## src/rtl/led_matrix_scan_pkg.sv

```systemverilog
// Shared definitions for the LED matrix scanner.
//   - scan_state_e : row-scan FSM states
//   - ROWS_DEF / COLS_DEF : default matrix geometry
//   - WORD_W_DEF / word_width() : width of one shifted row word (red + blue)
package led_pkg;

  localparam int unsigned ROWS_DEF   = 8;
  localparam int unsigned COLS_DEF   = 10;
  localparam int unsigned WORD_W_DEF = 2 * COLS_DEF;

  typedef enum logic [2:0] {
    ST_IDLE,
    ST_SNAP,
    ST_ROWDATA,
    ST_SHIFT,
    ST_LATCH,
    ST_DISPLAY,
    ST_NEXT
  } scan_state_e;

  function automatic int unsigned word_width(input int unsigned cols);
    return 2 * cols;
  endfunction

endpackage

```

## src/rtl/led_matrix_scan_serial_shift_tx.sv

```systemverilog
// MSB-first serial transmitter for one matrix row word.
//   clk, rst_n : system clock, asynchronous active-low reset
//   start      : one-cycle pulse; loads word, transmission begins next cycle
//   word       : WIDTH-bit row word, MSB sent first
//   sclk       : serial clock; low CLK_DIV cycles (data setup) then high CLK_DIV cycles
//   sdata      : serial data, holds its last value when idle
//   done       : high in the final cycle of the last bit (sclk returns low after it)
module serial_shift_tx
  import led_pkg::*;
#(
  parameter int unsigned WIDTH   = WORD_W_DEF,
  parameter int unsigned CLK_DIV = 4
) (
  input  logic             clk,
  input  logic             rst_n,
  input  logic             start,
  input  logic [WIDTH-1:0] word,
  output logic             sclk,
  output logic             sdata,
  output logic             done
);

  localparam int unsigned BIT_W = $clog2(WIDTH);
  localparam int unsigned DIV_W = $clog2(CLK_DIV) + 1;

  logic             busy_q,  busy_d;
  logic             sclk_q,  sclk_d;
  logic             sdata_q, sdata_d;
  logic [WIDTH-1:0] sr_q,    sr_d;
  logic [BIT_W-1:0] bit_q,   bit_d;
  logic [DIV_W-1:0] div_q,   div_d;

  // sclk_q doubles as the half-period phase: low = setup, high = hold.
  always_comb begin
    busy_d  = busy_q;
    sclk_d  = sclk_q;
    sdata_d = sdata_q;
    sr_d    = sr_q;
    bit_d   = bit_q;
    div_d   = div_q;
    done    = 1'b0;
    if (start) begin
      busy_d  = 1'b1;
      sclk_d  = 1'b0;
      sdata_d = word[WIDTH-1];
      sr_d    = word << 1;
      bit_d   = '0;
      div_d   = '0;
    end else if (busy_q) begin
      if (div_q == DIV_W'(CLK_DIV - 1)) begin
        div_d = '0;
        if (!sclk_q) begin
          sclk_d = 1'b1;
        end else begin
          sclk_d = 1'b0;
          if (bit_q == BIT_W'(WIDTH - 1)) begin
            busy_d = 1'b0;
            done   = 1'b1;
          end else begin
            bit_d   = bit_q + BIT_W'(1);
            sdata_d = sr_q[WIDTH-1];
            sr_d    = sr_q << 1;
          end
        end
      end else begin
        div_d = div_q + DIV_W'(1);
      end
    end
  end

  always_ff @(posedge clk or negedge rst_n) begin
    if (!rst_n) begin
      busy_q  <= 1'b0;
      sclk_q  <= 1'b0;
      sdata_q <= 1'b0;
      sr_q    <= '0;
      bit_q   <= '0;
      div_q   <= '0;
    end else begin
      busy_q  <= busy_d;
      sclk_q  <= sclk_d;
      sdata_q <= sdata_d;
      sr_q    <= sr_d;
      bit_q   <= bit_d;
      div_q   <= div_d;
    end
  end

  assign sclk  = sclk_q;
  assign sdata = sdata_q;

endmodule

```

## src/rtl/led_matrix_scan.sv

```systemverilog
// Two-colour LED matrix row scanner fed by the song loader's note stream.
// Each frame snapshots the note window once, then scans every row through
// shift -> latch -> display dwell.
//   clk, rst_n     : system clock, asynchronous active-low reset
//   note_R, note_B : red / blue note bits, bit c drives column c
//   offset         : pixel row where the current notes are drawn
//   finish         : song-end pulse; the next frame is blanked to the judge line
//   mtx_sclk/mtx_sdata/mtx_latch/mtx_oe_n/mtx_row : matrix driver interface
//   frame_done     : one-cycle pulse after the last row's dwell
module led_matrix_scan
  import led_pkg::*;
#(
  parameter int unsigned ROWS       = ROWS_DEF,
  parameter int unsigned COLS       = COLS_DEF,
  parameter int unsigned CLK_DIV    = 4,
  parameter int unsigned DWELL      = 2000,
  parameter int unsigned SHOW_JUDGE = 1
) (
  input  logic                    clk,
  input  logic                    rst_n,
  input  logic [COLS-1:0]         note_R,
  input  logic [COLS-1:0]         note_B,
  input  logic [2:0]              offset,
  input  logic                    finish,
  output logic                    mtx_sclk,
  output logic                    mtx_sdata,
  output logic                    mtx_latch,
  output logic                    mtx_oe_n,
  output logic [$clog2(ROWS)-1:0] mtx_row,
  output logic                    frame_done
);

  localparam int unsigned ROW_W  = $clog2(ROWS);
  localparam int unsigned WORD_W = word_width(COLS);
  localparam int unsigned CNT_W  = $clog2((DWELL > CLK_DIV) ? DWELL : CLK_DIV) + 1;

  scan_state_e       state_q, state_d;
  logic [ROW_W-1:0]  row_q, row_d;
  logic [ROW_W-1:0]  mtx_row_q, mtx_row_d;
  logic [COLS-1:0]   note_r_s_q, note_r_s_d;
  logic [COLS-1:0]   note_b_s_q, note_b_s_d;
  logic [2:0]        offset_s_q, offset_s_d;
  logic              blank_q, blank_d;
  logic [CNT_W-1:0]  cnt_q, cnt_d;
  logic              latch_q, latch_d;
  logic              oe_n_q, oe_n_d;
  logic              frame_done_q, frame_done_d;

  logic [WORD_W-1:0] row_word;
  logic              on_note_row;
  logic              judge_row;
  logic              last_row;
  logic              tx_start;
  logic              tx_done;

  assign last_row    = (32'(row_q) == ROWS - 1);
  assign on_note_row = (32'(offset_s_q) == 32'(row_q));
  assign judge_row   = (SHOW_JUDGE != 0) && last_row;

  // Red field occupies the upper COLS bits so column COLS-1 red is sent first.
  always_comb begin
    row_word = '0;
    for (int unsigned c = 0; c < COLS; c++) begin
      row_word[COLS + c] = (on_note_row && note_r_s_q[c]) || judge_row;
      row_word[c]        = (on_note_row && note_b_s_q[c]) || judge_row;
    end
  end

  always_comb begin
    state_d    = state_q;
    row_d      = row_q;
    mtx_row_d  = mtx_row_q;
    note_r_s_d = note_r_s_q;
    note_b_s_d = note_b_s_q;
    offset_s_d = offset_s_q;
    cnt_d      = cnt_q;
    tx_start   = 1'b0;
    // A finish pulse always arms the blank flag; SNAP only clears a flag that
    // was already set before it, so a coincident pulse blanks the next frame.
    blank_d    = blank_q | finish;

    unique case (state_q)
      ST_IDLE: state_d = ST_SNAP;
      ST_SNAP: begin
        if (blank_q) begin
          note_r_s_d = '0;
          note_b_s_d = '0;
          offset_s_d = '0;
          blank_d    = finish;
        end else begin
          note_r_s_d = note_R;
          note_b_s_d = note_B;
          offset_s_d = offset;
        end
        state_d = ST_ROWDATA;
      end
      ST_ROWDATA: begin
        tx_start = 1'b1;
        state_d  = ST_SHIFT;
      end
      ST_SHIFT: begin
        if (tx_done) begin
          state_d   = ST_LATCH;
          mtx_row_d = row_q;
          cnt_d     = '0;
        end
      end
      ST_LATCH: begin
        if (cnt_q == CNT_W'(CLK_DIV - 1)) begin
          state_d = ST_DISPLAY;
          cnt_d   = '0;
        end else begin
          cnt_d = cnt_q + CNT_W'(1);
        end
      end
      ST_DISPLAY: begin
        if (cnt_q == CNT_W'(DWELL - 1)) begin
          state_d = ST_NEXT;
          cnt_d   = '0;
        end else begin
          cnt_d = cnt_q + CNT_W'(1);
        end
      end
      ST_NEXT: begin
        if (last_row) begin
          row_d   = '0;
          state_d = ST_SNAP;
        end else begin
          row_d   = row_q + ROW_W'(1);
          state_d = ST_ROWDATA;
        end
      end
      default: state_d = ST_IDLE;
    endcase

    // Strobes are registered from the next state so they line up with it.
    latch_d      = (state_d == ST_LATCH);
    oe_n_d       = (state_d != ST_DISPLAY);
    frame_done_d = (state_d == ST_NEXT) && last_row;
  end

  always_ff @(posedge clk or negedge rst_n) begin
    if (!rst_n) begin
      state_q      <= ST_IDLE;
      row_q        <= '0;
      mtx_row_q    <= '0;
      note_r_s_q   <= '0;
      note_b_s_q   <= '0;
      offset_s_q   <= '0;
      blank_q      <= 1'b0;
      cnt_q        <= '0;
      latch_q      <= 1'b0;
      oe_n_q       <= 1'b1;
      frame_done_q <= 1'b0;
    end else begin
      state_q      <= state_d;
      row_q        <= row_d;
      mtx_row_q    <= mtx_row_d;
      note_r_s_q   <= note_r_s_d;
      note_b_s_q   <= note_b_s_d;
      offset_s_q   <= offset_s_d;
      blank_q      <= blank_d;
      cnt_q        <= cnt_d;
      latch_q      <= latch_d;
      oe_n_q       <= oe_n_d;
      frame_done_q <= frame_done_d;
    end
  end

  serial_shift_tx #(
    .WIDTH   (WORD_W),
    .CLK_DIV (CLK_DIV)
  ) u_tx (
    .clk   (clk),
    .rst_n (rst_n),
    .start (tx_start),
    .word  (row_word),
    .sclk  (mtx_sclk),
    .sdata (mtx_sdata),
    .done  (tx_done)
  );

  assign mtx_latch  = latch_q;
  assign mtx_oe_n   = oe_n_q;
  assign mtx_row    = mtx_row_q;
  assign frame_done = frame_done_q;

endmodule

```

## config.mk

```make
export PLATFORM = ihp-sg13g2
export DESIGN_NAME = led_matrix_scan
export DESIGN_NICKNAME = d
export VERILOG_FILES = /design/src/rtl/led_matrix_scan_pkg.sv /design/src/rtl/led_matrix_scan_serial_shift_tx.sv /design/src/rtl/led_matrix_scan.sv
export SDC_FILE = /design/constraint.sdc
export NUM_CORES = 1
export LEC_CHECK = 0
export BUFFER_PORTS_ARGS = -buffer_cell sg13g2_buf_2
export CAP_MARGIN = 10
export CORE_ASPECT_RATIO = 0.9
export CORE_MARGIN = 22
export CORE_UTILIZATION = 30
export DETAILED_ROUTE_END_ITERATION = 10
export GPL_ROUTABILITY_DRIVEN = 1
export PLACE_DENSITY_LB_ADDON = 0.08
export SKIP_LAST_GASP = 1
export SYNTH_ARGS = -nofsm -noshare
export SYNTH_HDL_FRONTEND = slang
export SYNTH_SLANG_ARGS = --single-unit
```

## constraint.sdc

```tcl
create_clock -name clk -period 1.3 [get_ports clk]
set_input_delay 0.26 -clock clk [delete_from_list [all_inputs] [get_ports clk]]
set_output_delay 0.26 -clock clk [all_outputs]
set_load 0.01 [all_outputs]
```

# [After elaboration in Yosys (flattened, before gate mapping)]
# Cells that the tools add are included.
[word_totals] reg_bits=79 output_inout_bits=8 elab_cells=137
[classes] n_addsub=4 eq_ne=17 mux=48 bitwise=1 reduce_logical=50
[op_table] operator="2-to-1 mux 20 bit" n=5
[op_table] operator="2-to-1 mux 12 bit" n=3
[op_table] operator="one-hot mux 12 bit (3 select lines)" n=1
[op_table] operator="2-to-1 mux 5 bit" n=5
[op_table] operator="2-to-1 mux 3 bit" n=8
[op_table] operator="2-to-1 mux 1 bit" n=22
[op_table] operator="logical AND 1 bit" n=21
[op_table] operator="one-hot mux 3 bit (7 select lines)" n=1
[op_table] operator="logical OR 1 bit" n=20
[op_table] operator="2-to-1 mux 10 bit" n=2
[op_table] operator="equality test 3 bit (second input constant)" n=6
[op_table] operator="adder 12 x 1 -> 12 bit (second input constant)" n=1
[op_table] operator="equality test 12 x 11 -> 1 bit (second input constant)" n=1
[op_table] operator="equality test 12 x 2 -> 1 bit (second input constant)" n=1
[op_table] operator="equality test 3 x 2 -> 1 bit (second input constant)" n=3
[op_table] operator="adder 3 x 1 -> 3 bit (second input constant)" n=2
[op_table] operator="AND reduction 2 bit" n=3
[op_table] operator="nonzero test 2 bit" n=3
[op_table] operator="adder 5 x 1 -> 5 bit (second input constant)" n=1
[op_table] operator="equality test 5 bit (second input constant)" n=1
[op_table] operator="inequality test 2 bit (second input constant)" n=2
[op_table] operator="AND reduction 4 bit" n=1
[op_table] operator="equality test 3 x 1 -> 1 bit (second input constant)" n=1
[op_table] operator="equality test 3 bit" n=1
[op_table] operator="other kinds (5)" n=5

# [Logic depth before layout (Yosys ltp)]
# Gate-level depths: netlist of the first run.
[logic_depth] ltp_word=10 depth_mapped=8 depth_no_buf=5

# [Cells and area by module]
# From an unflattened synthesis of the first run, not the netlist that was laid out.
[unflattened] hier_cells=457 hier_area_um2=7367.6
[by_module_without_submodules] mod="led_matrix_scan" instances=1 cells_per_inst=247 area_each_um2=4278.4
[by_module_without_submodules] mod="serial_shift_tx" instances=1 cells_per_inst=210 area_each_um2=3089.2

# [Worst setup path after synthesis of the first run]
# Ideal clock, no wire load.
[synth_timing] path_type="reg2reg" startpoint="reg u_tx.busy_q" endpoint="reg u_tx.sdata_q (netlist: u_tx.sdata)" arrival_time_ps=971 setup_slack_ps=202 stages_incl_launch_ff=8 path_buffers=2 cell_sequence="dfrbpq_1 nand3_1 nor3_2 and2_1 buf_4 buf_8 a21oi_1 o21ai_1"
[synth_via] elab_chain_cells=2
[synth_rtl] item="start: declaration" line_no="led_matrix_scan_serial_shift_tx.sv:26" source="logic busy_q, busy_d;"
[synth_rtl] item="start signal: assignment" line_no="led_matrix_scan_serial_shift_tx.sv:80" source="busy_q <= busy_d;"
[synth_rtl] item="nonzero test 2 bit (no source line)"
[synth_rtl] item="AND reduction 4 bit (no source line)"
[synth_rtl] item="end signal: assignment" line_no="led_matrix_scan_serial_shift_tx.sv:82" source="sdata_q <= sdata_d;"
[synth_rtl] item="end: declaration" line_no="led_matrix_scan_serial_shift_tx.sv:28" source="logic sdata_q, sdata_d;"
# Every way passes these cells.
# A chain may end at the register's enable or synchronous reset.

# [Final worst setup path of the first run]
[layout_timing] startpoint="reg u_tx.div_q[1]" endpoint="reg cnt_q[7]"
[layout_via] elab_chain_cells=6
[layout_rtl] item="start: declaration" line_no="led_matrix_scan_serial_shift_tx.sv:31" source="logic [DIV_W-1:0] div_q, div_d;"
[layout_rtl] item="start signal: assignment" line_no="led_matrix_scan_serial_shift_tx.sv:85" source="div_q <= div_d;"
[layout_rtl] item="equality test 3 x 2 -> 1 bit" line_no="led_matrix_scan_serial_shift_tx.sv:50" source="if (div_q == DIV_W'(CLK_DIV - 1)) begin"
[layout_rtl] item="2-to-1 mux 1 bit" line_no="led_matrix_scan_serial_shift_tx.sv:50"
[layout_rtl] item="2-to-1 mux 1 bit" line_no="led_matrix_scan_serial_shift_tx.sv:49" source="end else if (busy_q) begin"
[layout_rtl] item="2-to-1 mux 1 bit" line_no="led_matrix_scan_serial_shift_tx.sv:42" source="if (start) begin"
[layout_rtl] item="inequality test 2 bit (no source line)"
[layout_rtl] item="AND reduction 2 bit (no source line)"
[layout_rtl] item="end signal: assignment" line_no="led_matrix_scan.sv:163" source="cnt_q <= cnt_d;"
[layout_rtl] item="end: declaration" line_no="led_matrix_scan.sv:44" source="logic [CNT_W-1:0] cnt_q, cnt_d;"
# Every way passes these cells.

==> out/results.ini, run 1 <==
[sta]
fin_ws_ns = 0.117
setup_viol = 0
tns_ns = 0
hold_ws_ns = 0.127
fin_crit_sh = 0.910
rsz0062_at_grt = no
min_period_ns = 1.18
worst_pin_slew_ns = 0.221
hold_violations = 0
relSlewSlack = 0.912
clock-skew-final_ns = 0.00612
drv_slew = 0
max_freq_ghz = 0.845
drv_fanout = 1

[clock_tree]
clock_latency_ns = 0.30
clock-sinks = 78
cts_max_level = 4
cts-buffers-inserted = 17
path_clk_slew_ns = 0.03
clockBufferDepth = 2
cts_hold_buffers = 0
cts_tree = done
ctsRootBufferMaster = buf_8

[setup_path]
cp_max_fo = 8
critPathRequiredTime_ns = 1.46
critPathLaunchType = flop
crit_type = flop to flop
worst_ep_arrival_time_ns = 1.34
crit_path_end_kind = flop

[logic_synthesis]
synth_top_area_frac = 0.567
ys_seq_area_frac = 0.567
ys_warn_count = 1
synth-main-ff-cell = dfrbpq_1
synth_area_leaders = dfrbpq_1, o21ai_1, a21oi_1
synth_top_cell_by_area = dfrbpq_1
syn_area_sq_um = 6740
synth_cells = 385
synth_cell_types = 32
avgSynthCellArea_sq_um = 17.5
ys_ff_latch = 78
synth_nets = 411

[grt]
grt_antenna_before_repair = 0
top_usage_layer = Metal2
grt_pass1_wl_um = 19600
grt_use_metal4 = 0
grt_overflow = 0
grt_usage = 0.0458
grt_use_metal3 = 0.0896
grt_pass1_vias = 3249
use_metal2 = 0.0932
grt_max_degree = 17

[detailed_routing]
viasPerCell = 6.02
drc = 0
dr_total_vias = 2912
postRouteAntennaNets = 0
wire_per_inst_um = 25.0
wl_um = 12100
dr.pass1.iters = 4
drtIter0Drc = 81

[power_and_ir_drop]
p_leak_nw = 913
powerDensity_nw_per_um2 = 736
vdd_drop_max_v = 0.0140

[die]
initial_utilization = 0.306
row_count = 37
fp.dieH_um = 186
dieArea_sq_um = 37600
tapCellCount = 0
num_io_pins = 34
die_x_um = 202
core-area_sq_um = 22000

[place]
dp_worst_setup_slack_ns = 0.0822
dp_cells = 464
place.gp.congestion = 0.500
post_dp_cell_area_sq_um = 7370
portBuffers = 33
hpwl_um = 9380

[run_status]
violations = max-fanout violations
status = finished with violations

[layout]
antenna_cells = 0
final_area_sq_um = 8150
nets = 510
layout-area-overhead-vs-synth_pct = 20.9
layoutNonFillerInstCount = 484
drive_above_1_share = 0.163

[worst_hold_path]
hold_class = input pin to flop

[flow_run]
drv_cap = 0

[repair_timing]
item / 4_1_cts / 5_1_grt
setup endpoints to repair: 0 / 11
setup buffers: 0 / 1
resized for setup: 0 / 4
[cell families after synthesis]
logic type	after synthesis	synth area share
compound gates	114	0.158
simple gates	147	0.196
mux	3	0.00808
xor+xnor	15	0.0323
buf+inv	28	0.0382
flops	78	0.567
[worst paths after layout]
kind                                from       endpoint  slack, ns  cells past startpoint
max                        u_tx.div_q[1]       cnt_q[7]       0.12                      6
min                               finish        blank_q       0.13                      2
max reg2reg                u_tx.div_q[1]       cnt_q[7]       0.12                      6
min reg2reg                u_tx.sr_q[10]  u_tx.sr_q[10]       0.28                      2
max in group asynchronous          rst_n     state_q[2]       0.68                      3
min in group asynchronous          rst_n  note_b_s_q[0]       0.23                      1
[worst max-delay path, cell delays in order (launching register included)]
cell      delay [ns]
dfrbpq_1        0.20
nand3_1         0.17
nor4_2          0.24
a21oi_2         0.11
buf_4           0.11
or3_1           0.15
a21oi_1         0.08
[Yosys cell counts, types with 2 or more instances]
cell type,n
a21o_1,3
a21oi_1,46
a21oi_2,4
and2_1,4
and3_1,4
and4_1,4
buf_1,11
buf_2,6
buf_4,3
buf_8,2
dfrbpq_1,78
inv_1,6
mux2_1,3
nand2_1,54
nand2_2,2
nand2b_1,25
nand3_1,14
nand4_1,6
nor2_1,15
nor2b_1,2
nor3_1,2
nor4_1,2
o21ai_1,61
or3_1,7
xnor2_1,8
xor2_1,7
[stage by stage]
stage / util / total power (W)
floorplan: - / 0.00333
detailed placement: 0.335 / 0.00342
global placement: 0.335 / 0.00342
CTS: 0.369 / 0.00606
finish: 0.370 / 0.00600
global route: 0.370 / 0.00616
[where the power goes]
group | switching [W] | total [W] | internal (W)
Combinational | 0.0000616 | 0.000108 | 0.0000460
Clock | 0.000770 | 0.00261 | 0.00184
Sequential | 0.0000148 | 0.00328 | 0.00326
[layout by cell type, fill, tap and decap left out, drive strengths merged]
| master | count |
|---|---|
| a21oi | 50 |
| and2 | 4 |
| xor2 | 7 |
| nor2b | 3 |
| or3 | 7 |
| or4 | 1 |
| nand4 | 6 |
| nand2b | 25 |
| nor2 | 15 |
| dfrbpq | 78 |
| and4 | 4 |
| nor4 | 3 |
| inv | 8 |
| buf | 119 |
| xnor2 | 8 |
| o21ai | 61 |
| nand3 | 14 |
| nand3b | 1 |
| nand2 | 56 |
| a21o | 3 |
| nor3 | 3 |
| mux2 | 3 |
| and3 | 4 |
| or2 | 1 |
[flip-flops by register name, summed over array words and instances, names as in the netlist]
| signal | count |
|---|---|
| u_tx.sdata | 1 |
| u_tx.sclk | 1 |
| mtx_oe_n | 1 |
| cnt_q | 12 |
| state_q | 3 |
| u_tx.sr_q | 19 |
| blank_q | 1 |
| mtx_latch | 1 |
| offset_s_q | 3 |
| u_tx.busy_q | 1 |
| mtx_row | 3 |
| note_r_s_q | 10 |
| note_b_s_q | 10 |
| u_tx.div_q | 3 |
| frame_done | 1 |
| u_tx.bit_q | 5 |
| row_q | 3 |
[area by class of cell]
class / instances / area (sq um)
Timing Repair Buffer: 102 / 873
Fill cell: 1405 / 13900
Multi-Input combinational cell: 279 / 2660
Inverter: 6 / 32.7
Clock buffer: 17 / 749
Clock inverter: 2 / 10.9
Sequential cell: 78 / 3820
[metal layers]
metal / vias up / wire length (um) / part of all wire
Metal2: 1307 / 5560 / 0.46
Metal4: 0 / 17 / 0.0014
Metal5: - / 0 / 0
Metal1: 1591 / - / -
Metal3: 14 / 6510 / 0.54
Power figures use the tool's default switching activity.
==> inputs of run 2 (changes only) <==
--- a/config.mk
+++ b/config.mk
@@ -8,11 +8,12 @@
 export BUFFER_PORTS_ARGS = -buffer_cell sg13g2_buf_2
 export CAP_MARGIN = 10
 export CORE_ASPECT_RATIO = 0.9
-export CORE_MARGIN = 22
-export CORE_UTILIZATION = 30
+export CORE_MARGIN = 24
+export CORE_UTILIZATION = 59
 export DETAILED_ROUTE_END_ITERATION = 10
 export GPL_ROUTABILITY_DRIVEN = 1
 export PLACE_DENSITY_LB_ADDON = 0.08
+export REMOVE_ABC_BUFFERS = 1
 export SKIP_LAST_GASP = 1
 export SYNTH_ARGS = -nofsm -noshare
 export SYNTH_HDL_FRONTEND = slang
==> run 2 against run 1 <==
Against the previous run: first-iteration DRC count increased by 130%; worst setup slack got worse by 0.034 ns; critical endpoint is now cnt_q[8]; clock power decreased by 41%; non-clock buffer count decreased by 6; combinational power about the same; hold slack got worse by 0.039 ns; the flow still finishes with violations (max-fanout violations); core utilization increased by 33 points; critical path type unchanged.
==> out/results.ini, run 2 (synthesis results as in run 1) <==
[power_and_ir_drop]
p_leak_nw = 248  ; -73%
powerDensity_nw_per_um2 = 631  ; -14%
vdd_drop_max_v = 0.00751  ; -46%

[layout]
nFillCells = 519  ; -63%
top_register = u_tx.sr_q
final_cell_mix = dfrbpq_1, o21ai_1, nand2_1
regArea_sq_um = 3820  ; about the same
antenna_cells = 0  ; unchanged
final_area_sq_um = 7780  ; -4.5%
final_common_cell = dfrbpq_1
drive_above_1_share = 0.172  ; +0.00832
layout-area-overhead-vs-synth_pct = 15.5
largest_register_ff_count = 19  ; unchanged
nets = 504  ; -1.2%
multiInputGateArea_sq_um = 2670  ; +0.20%
largest_registers = u_tx.sr_q: 19 flops, cnt_q: 12 flops

[die]
tapCellCount = 0  ; unchanged
dieArea_sq_um = 24000  ; -36%
core-area_sq_um = 11000  ; -50%
row_count = 26  ; -30%
initial_utilization = 0.610  ; +0.304
num_io_pins = 34  ; unchanged
fp.dieH_um = 149  ; -20%
die_x_um = 161  ; -20%

[clock_tree]
clock_latency_ns = 0.33  ; +0.03 ns
cts_tree = done
path_clk_slew_ns = 0.03  ; about the same
cts_hold_buffers = 0  ; unchanged
clockBufferDepth = 2  ; unchanged
cts-buffers-inserted = 17  ; unchanged
clock-sinks = 78  ; unchanged
cts_max_level = 4  ; unchanged
ctsRootBufferMaster = buf_4

[setup_path]
path_delay_family = simple AND/OR/NAND/NOR gates
crit_cells = 6  ; unchanged
crit_type = flop to flop
reg2regPathDepth = 6  ; unchanged
worst_ep_arrival_time_ns = 1.43  ; +0.09 ns
path_cells = nand3_1 > nor4_2 > a21oi_2 > buf_1 > o21ai_1 > a21oi_1
critPathRequiredTime_ns = 1.51  ; +0.05 ns
timing.rr.end = cnt_q[8]
crit_path_end_kind = flop
cp-endpoint = cnt_q[8]
worstSetupStartpoint = u_tx.div_q[1]
critPathBufInv = 1  ; unchanged
reg2reg_slack_ns = 0.08  ; -0.03 ns
critPathLaunchType = flop
r2r-start = u_tx.div_q[1]
cp_max_fo = 7  ; -1
slowest_stage = dfrbpq_1
critPathMaxStageDelay_ns = 0.22  ; -0.02 ns

[detailed_routing]
postRouteAntennaNets = 0  ; unchanged
drtIter0Drc = 184  ; +130%
wl_um = 11200  ; -7.0%
dr.pass1.iters = 4  ; unchanged
wire_per_inst_um = 23.5  ; -5.8%
drc = 0  ; unchanged
dr_total_vias = 2978  ; +2.3%
viasPerCell = 6.23  ; +3.6%

[sta]
min_period_ns = 1.22  ; +0.0336 ns
drv_slew = 0  ; unchanged
tns_ns = 0  ; unchanged
fin_crit_sh = 0.936  ; +0.0259
worst_pin_slew_ns = 0.349  ; +0.128 ns
clock-skew-final_ns = 0.00322  ; -0.00291 ns
max_freq_ghz = 0.822  ; -2.8%
setup_viol = 0  ; unchanged
hold_ws_ns = 0.0885  ; -0.0385 ns
rsz0062_at_grt = no
hold_violations = 0  ; unchanged
relSlewSlack = 0.861  ; -0.0511
drv_fanout = 1  ; unchanged

[grt]
grt_max_degree = 17  ; unchanged
grt_overflow = 0  ; unchanged
grt_pass1_wl_um = 18600  ; -5.1%
grt_antenna_before_repair = 0  ; unchanged
grt_usage = 0.0674  ; +0.0217
grt_pass1_vias = 3086  ; -5.0%

[run_status]
status = finished with violations
violations = max-fanout violations

[place]
post_dp_cell_area_sq_um = 7290  ; -1.2%
hpwl_um = 8460  ; -9.9%
portBuffers = 33  ; unchanged
place.gp.congestion = 0.482  ; -3.7%

[worst_hold_path]
min_from = finish
hold_depth = 2  ; unchanged
hold_class = input pin to flop

[flow_run]
drv_cap = 0  ; unchanged

-- run 2: cell types whose count changed in the layout (fill, tap and decap cells not counted), moves of 2 or more --
cell / before / now
buf_8: 3 / 19
buf_2: 47 / 45
buf_1: 51 / 44
buf_16: 16 / 0
buf_4: 2 / 5
-- run 2: worst reg2reg max path: cells and delay by family (launching register included) --
| kind | cells | stage delay, ns |
|---|---|---|
| buffers and inverters | 1 | 0.13 |
| flip-flops | 1 | 0.22 |
| AO/OA/AOI/OAI | 3 | 0.37 |
| AND/OR/NAND/NOR | 2 | 0.39 |
-- run 2: power by group --
part	switching, W	total, W	internal (W)
sequential	0.0000149	0.00327	0.00326
clock	0.000595	0.00153	0.000931
combinational	0.0000617	0.000110	0.0000484
-- run 2: layout make-up --
class / count / share of cell area
Multi-Input combinational cell: 279 / 0.343
Clock buffer: 17 / 0.0504
Timing Repair Buffer: 96 / 0.110
Clock inverter: 2 / 0.00140
Inverter: 6 / 0.00420
Sequential cell: 78 / 0.491
-- run 2: per-layer routing --
layer / global-route usage / routed length (um)
Metal3: 0.115 / 5370
Metal5: 0 / 0
Metal4: 0.00231 / 310
Metal2: 0.157 / 5570
-- run 2: worst min path at each step --
stage | end | slack, ns
final | blank_q | 0.09
after global routing | blank_q | 0.07
after CTS | blank_q | 0.07
after detailed placement | u_tx.sr_q[9] | 0.28
after global placement | u_tx.sr_q[15] | 0.27
after floorplan | note_b_s_q[0] | 0.26
-- run 2: timing repair --
action | 4_1_cts | 5_1_grt
setup buffers | 1 | 9
setup endpoints to repair | 6 | 27
pin swaps | 1 | 4
gates resized for setup | 0 | 6
-- run 2: metrics by stage --
step | instances | setup WS (ns) | util | total power, W
2_1_floorplan | 363 | -0.346 | - | 0.00333
3_3_place_gp | 449 | 0.0597 | 0.660 | 0.00341
3_5_place_dp | 449 | -0.0351 | 0.660 | 0.00342
4_1_cts | 469 | 0.0287 | 0.697 | 0.00494
5_1_grt | 478 | 0.0118 | 0.705 | 0.00507
6_report | 478 | 0.0831 | 0.705 | 0.00491
==> inputs of run 3 (changes only) <==
--- a/config.mk
+++ b/config.mk
@@ -17,4 +17,5 @@
 export SKIP_LAST_GASP = 1
 export SYNTH_ARGS = -nofsm -noshare
 export SYNTH_HDL_FRONTEND = slang
+export SYNTH_HIERARCHICAL = 1
 export SYNTH_SLANG_ARGS = --single-unit
==> run 3 against run 2 <==
Against the previous run: the run ends with max-fanout violations, negative setup slack unresolved; routed wire length increased by 13%; worst setup slack lost 0.12 ns; critical path type unchanged; global-route usage rose by 0.13 points.
==> out/results.ini, run 3 <==
[setup_path]
path_delay_family = simple AND/OR/NAND/NOR gates
crit_path_end_kind = flop
critPathBufInv = 1  ; unchanged
critPathMaxStageDelay_ns = 0.17  ; -0.05 ns
crit_type = flop to flop
path_cells = nand3b_1 > or3_1 > nor3_2 > nand2_1 > nand2b_2 > and2_2 > inv_4 > nand4_1 > xor2_1 > nor2_1
worst_ep_arrival_time_ns = 1.55  ; +0.12 ns
critPathLaunchType = flop
cp_max_fo = 5  ; -2
critPathRequiredTime_ns = 1.51  ; about the same
slowest_stage = dfrbpq_1

[clock_tree]
clockBufferDepth = 2  ; unchanged
cts_max_level = 4  ; unchanged
cts_tree = done
clock_latency_ns = 0.33  ; about the same
ctsRootBufferMaster = buf_4
cts-buffers-inserted = 17  ; unchanged
path_clk_slew_ns = 0.03  ; about the same
cts_hold_buffers = 0  ; unchanged
clock-sinks = 78  ; unchanged

[detailed_routing]
dr.pass1.iters = 4  ; unchanged
wl_metal3_um = 5970  ; +11%
dr_total_vias = 3390  ; +14%
viasPerCell = 6.04  ; -3.0%
metal4_length_um = 202  ; -35%
postRouteAntennaNets = 0  ; unchanged
wire_per_inst_um = 22.7  ; -3.4%
drc = 0  ; unchanged
drt-metal2-wl_um = 6590  ; +18%
wl_um = 12800  ; +13%
drtIter0Drc = 192  ; +4.3%

[layout]
layout-area-overhead-vs-synth_pct = 15.2
antenna_cells = 0  ; unchanged
layoutNonFillerInstCount = 561  ; +17%
final_cell_mix = dfrbpq_1, buf_1, o21ai_1
largest_registers = u_tx/sr_q: 19 flops, cnt_q: 12 flops
nets = 587  ; +16%
final_common_cell = dfrbpq_1
final_util = 0.707  ; +0.00268
top_register = u_tx/sr_q
drive_above_1_share = 0.150  ; -0.0218
largest_register_ff_count = 19  ; unchanged

[sta]
fin_crit_sh = 1.03  ; +0.0912
tns_ns = -0.0516  ; -0.0516 ns
max_freq_ghz = 0.749  ; -8.9%
hold_violations = 0  ; unchanged
rsz0062_at_grt = yes
hold_ws_ns = 0.0885  ; +0.0000400 ns
clock-skew-final_ns = 0.00500  ; +0.00179 ns
drv_slew = 0  ; unchanged
worst_pin_slew_ns = 0.245  ; -0.104 ns
drv_fanout = 1  ; unchanged
setup_viol = 2  ; +2
relSlewSlack = 0.902  ; +0.0414
min_period_ns = 1.34  ; +0.119 ns
fin_ws_ns = -0.0355  ; -0.119 ns

[place]
dp_worst_setup_slack_ns = -0.104  ; -0.0692 ns
dp_cells = 540  ; +20%
place.gp.congestion = 0.479  ; -0.54%
hpwl_um = 9830  ; +16%
portBuffers = 33  ; unchanged

[logic_synthesis]
avgSynthCellArea_sq_um = 16.1  ; -7.9%
synth_area_leaders = dfrbpq_1, o21ai_1, nand2_1
synth.most_common_cell = dfrbpq_1
synth_top_cell_by_area = dfrbpq_1
synth-main-ff-cell = dfrbpq_1
syn_area_sq_um = 7370  ; +9.3%
ys_warn_count = 4  ; +3
ys_ff_latch = 78  ; unchanged
synth_cell_types = 34  ; +6.3%
synth_cells = 457  ; +19%
synth_top_area_frac = 0.519  ; -0.0484
ys_top_cells_by_count = dfrbpq_1, o21ai_1, nand2_1
ys_seq_area_frac = 0.519  ; -0.0484

[die]
num_io_pins = 34  ; unchanged
tapCellCount = 0  ; unchanged
core-area_sq_um = 12000  ; +8.7%
initial_utilization = 0.614  ; +0.00345
dieArea_sq_um = 25500  ; +6.4%
die_x_um = 166  ; +3.2%
row_count = 27  ; +3.8%
fp.dieH_um = 154  ; +3.1%

[power_and_ir_drop]
p_leak_nw = 266  ; +7.3%
powerDensity_nw_per_um2 = 581  ; -8.0%
vdd_drop_max_v = 0.00674  ; -10%

[worst_hold_path]
hold_class = input pin to flop

[grt]
grt_pass1_wl_um = 20800  ; +12%
grt_overflow = 0  ; unchanged
grt_antenna_before_repair = 0  ; unchanged
grt_pass1_vias = 3488  ; +13%
grt_usage = 0.0687  ; +0.00127
grt_max_degree = 17  ; unchanged

[run_status]
status = finished with violations
violations = max-fanout violations, negative setup slack

[flow_run]
drv_cap = 0  ; unchanged

[run 3: cells by family (layout without fill, tap and decap cells)]
kind of cell / after synthesis / in the layout / share of synthesized area
AOI/OAI and AO/OA: 129 / 129 / 0.175
xor gates and xnor gates: 15 / 15 / 0.0296
buffers and inverters: 63 / 167 / 0.0660
DFF: 78 / 78 / 0.519
muxes: 3 / 3 / 0.00739
and+or+nand+nor: 169 / 169 / 0.203
[run 3: routing by layer]
metal	track usage	share of wire
Metal5	0	0
Metal4	0	0.016
Metal3	0.117	0.47
Metal2	0.162	0.52
[run 3: final cells by class]
class / instances / area [sq um]
Fill cell: 576 / 3510
Clock buffer: 17 / 392
Multi-Input combinational cell: 316 / 3080
Sequential cell: 78 / 3820
Clock inverter: 2 / 10.9
Timing Repair Buffer: 121 / 1040
Inverter: 27 / 152
[run 3: final timing paths]
| path | cells after the start | startpoint | end | slack [ns] |
|---|---|---|---|---|
| worst max-delay path | 10 | u_tx/div_q[2] | cnt_q[9] | -0.04 |
| min in group asynchronous | 1 | rst_n | note_r_s_q[4] | 0.20 |
| max in group asynchronous | 4 | rst_n | note_b_s_q[2] | 0.60 |
| worst max register to register | 10 | u_tx/div_q[2] | cnt_q[9] | -0.04 |
| worst min register to register | 2 | note_r_s_q[3] | note_r_s_q[3] | 0.28 |
| worst min-delay path | 2 | finish | blank_q | 0.09 |
[run 3: stage by stage]
| stage | area (sq um) | power (W) |
|---|---|---|
| 3_3_place_gp | 8020 | 0.00343 |
| 3_5_place_dp | 8030 | 0.00343 |
| 5_1_grt | 8490 | 0.00507 |
| 4_1_cts | 8450 | 0.00496 |
| 2_1_floorplan | 7030 | 0.00335 |
| 6_report | 8490 | 0.00493 |
[run 3: repair_timing]
action	in CTS	in global routing
cloned	0	0
pin swaps	3	2
setup endpoints to repair	10	28
setup buffers	3	2
gates resized for setup	3	9
[run 3: power by group]
part / switching (W) / internal, W
registers: 0.0000144 / 0.00326
clock network: 0.000596 / 0.000931
logic: 0.0000715 / 0.0000571
total: 0.000682 / 0.00425
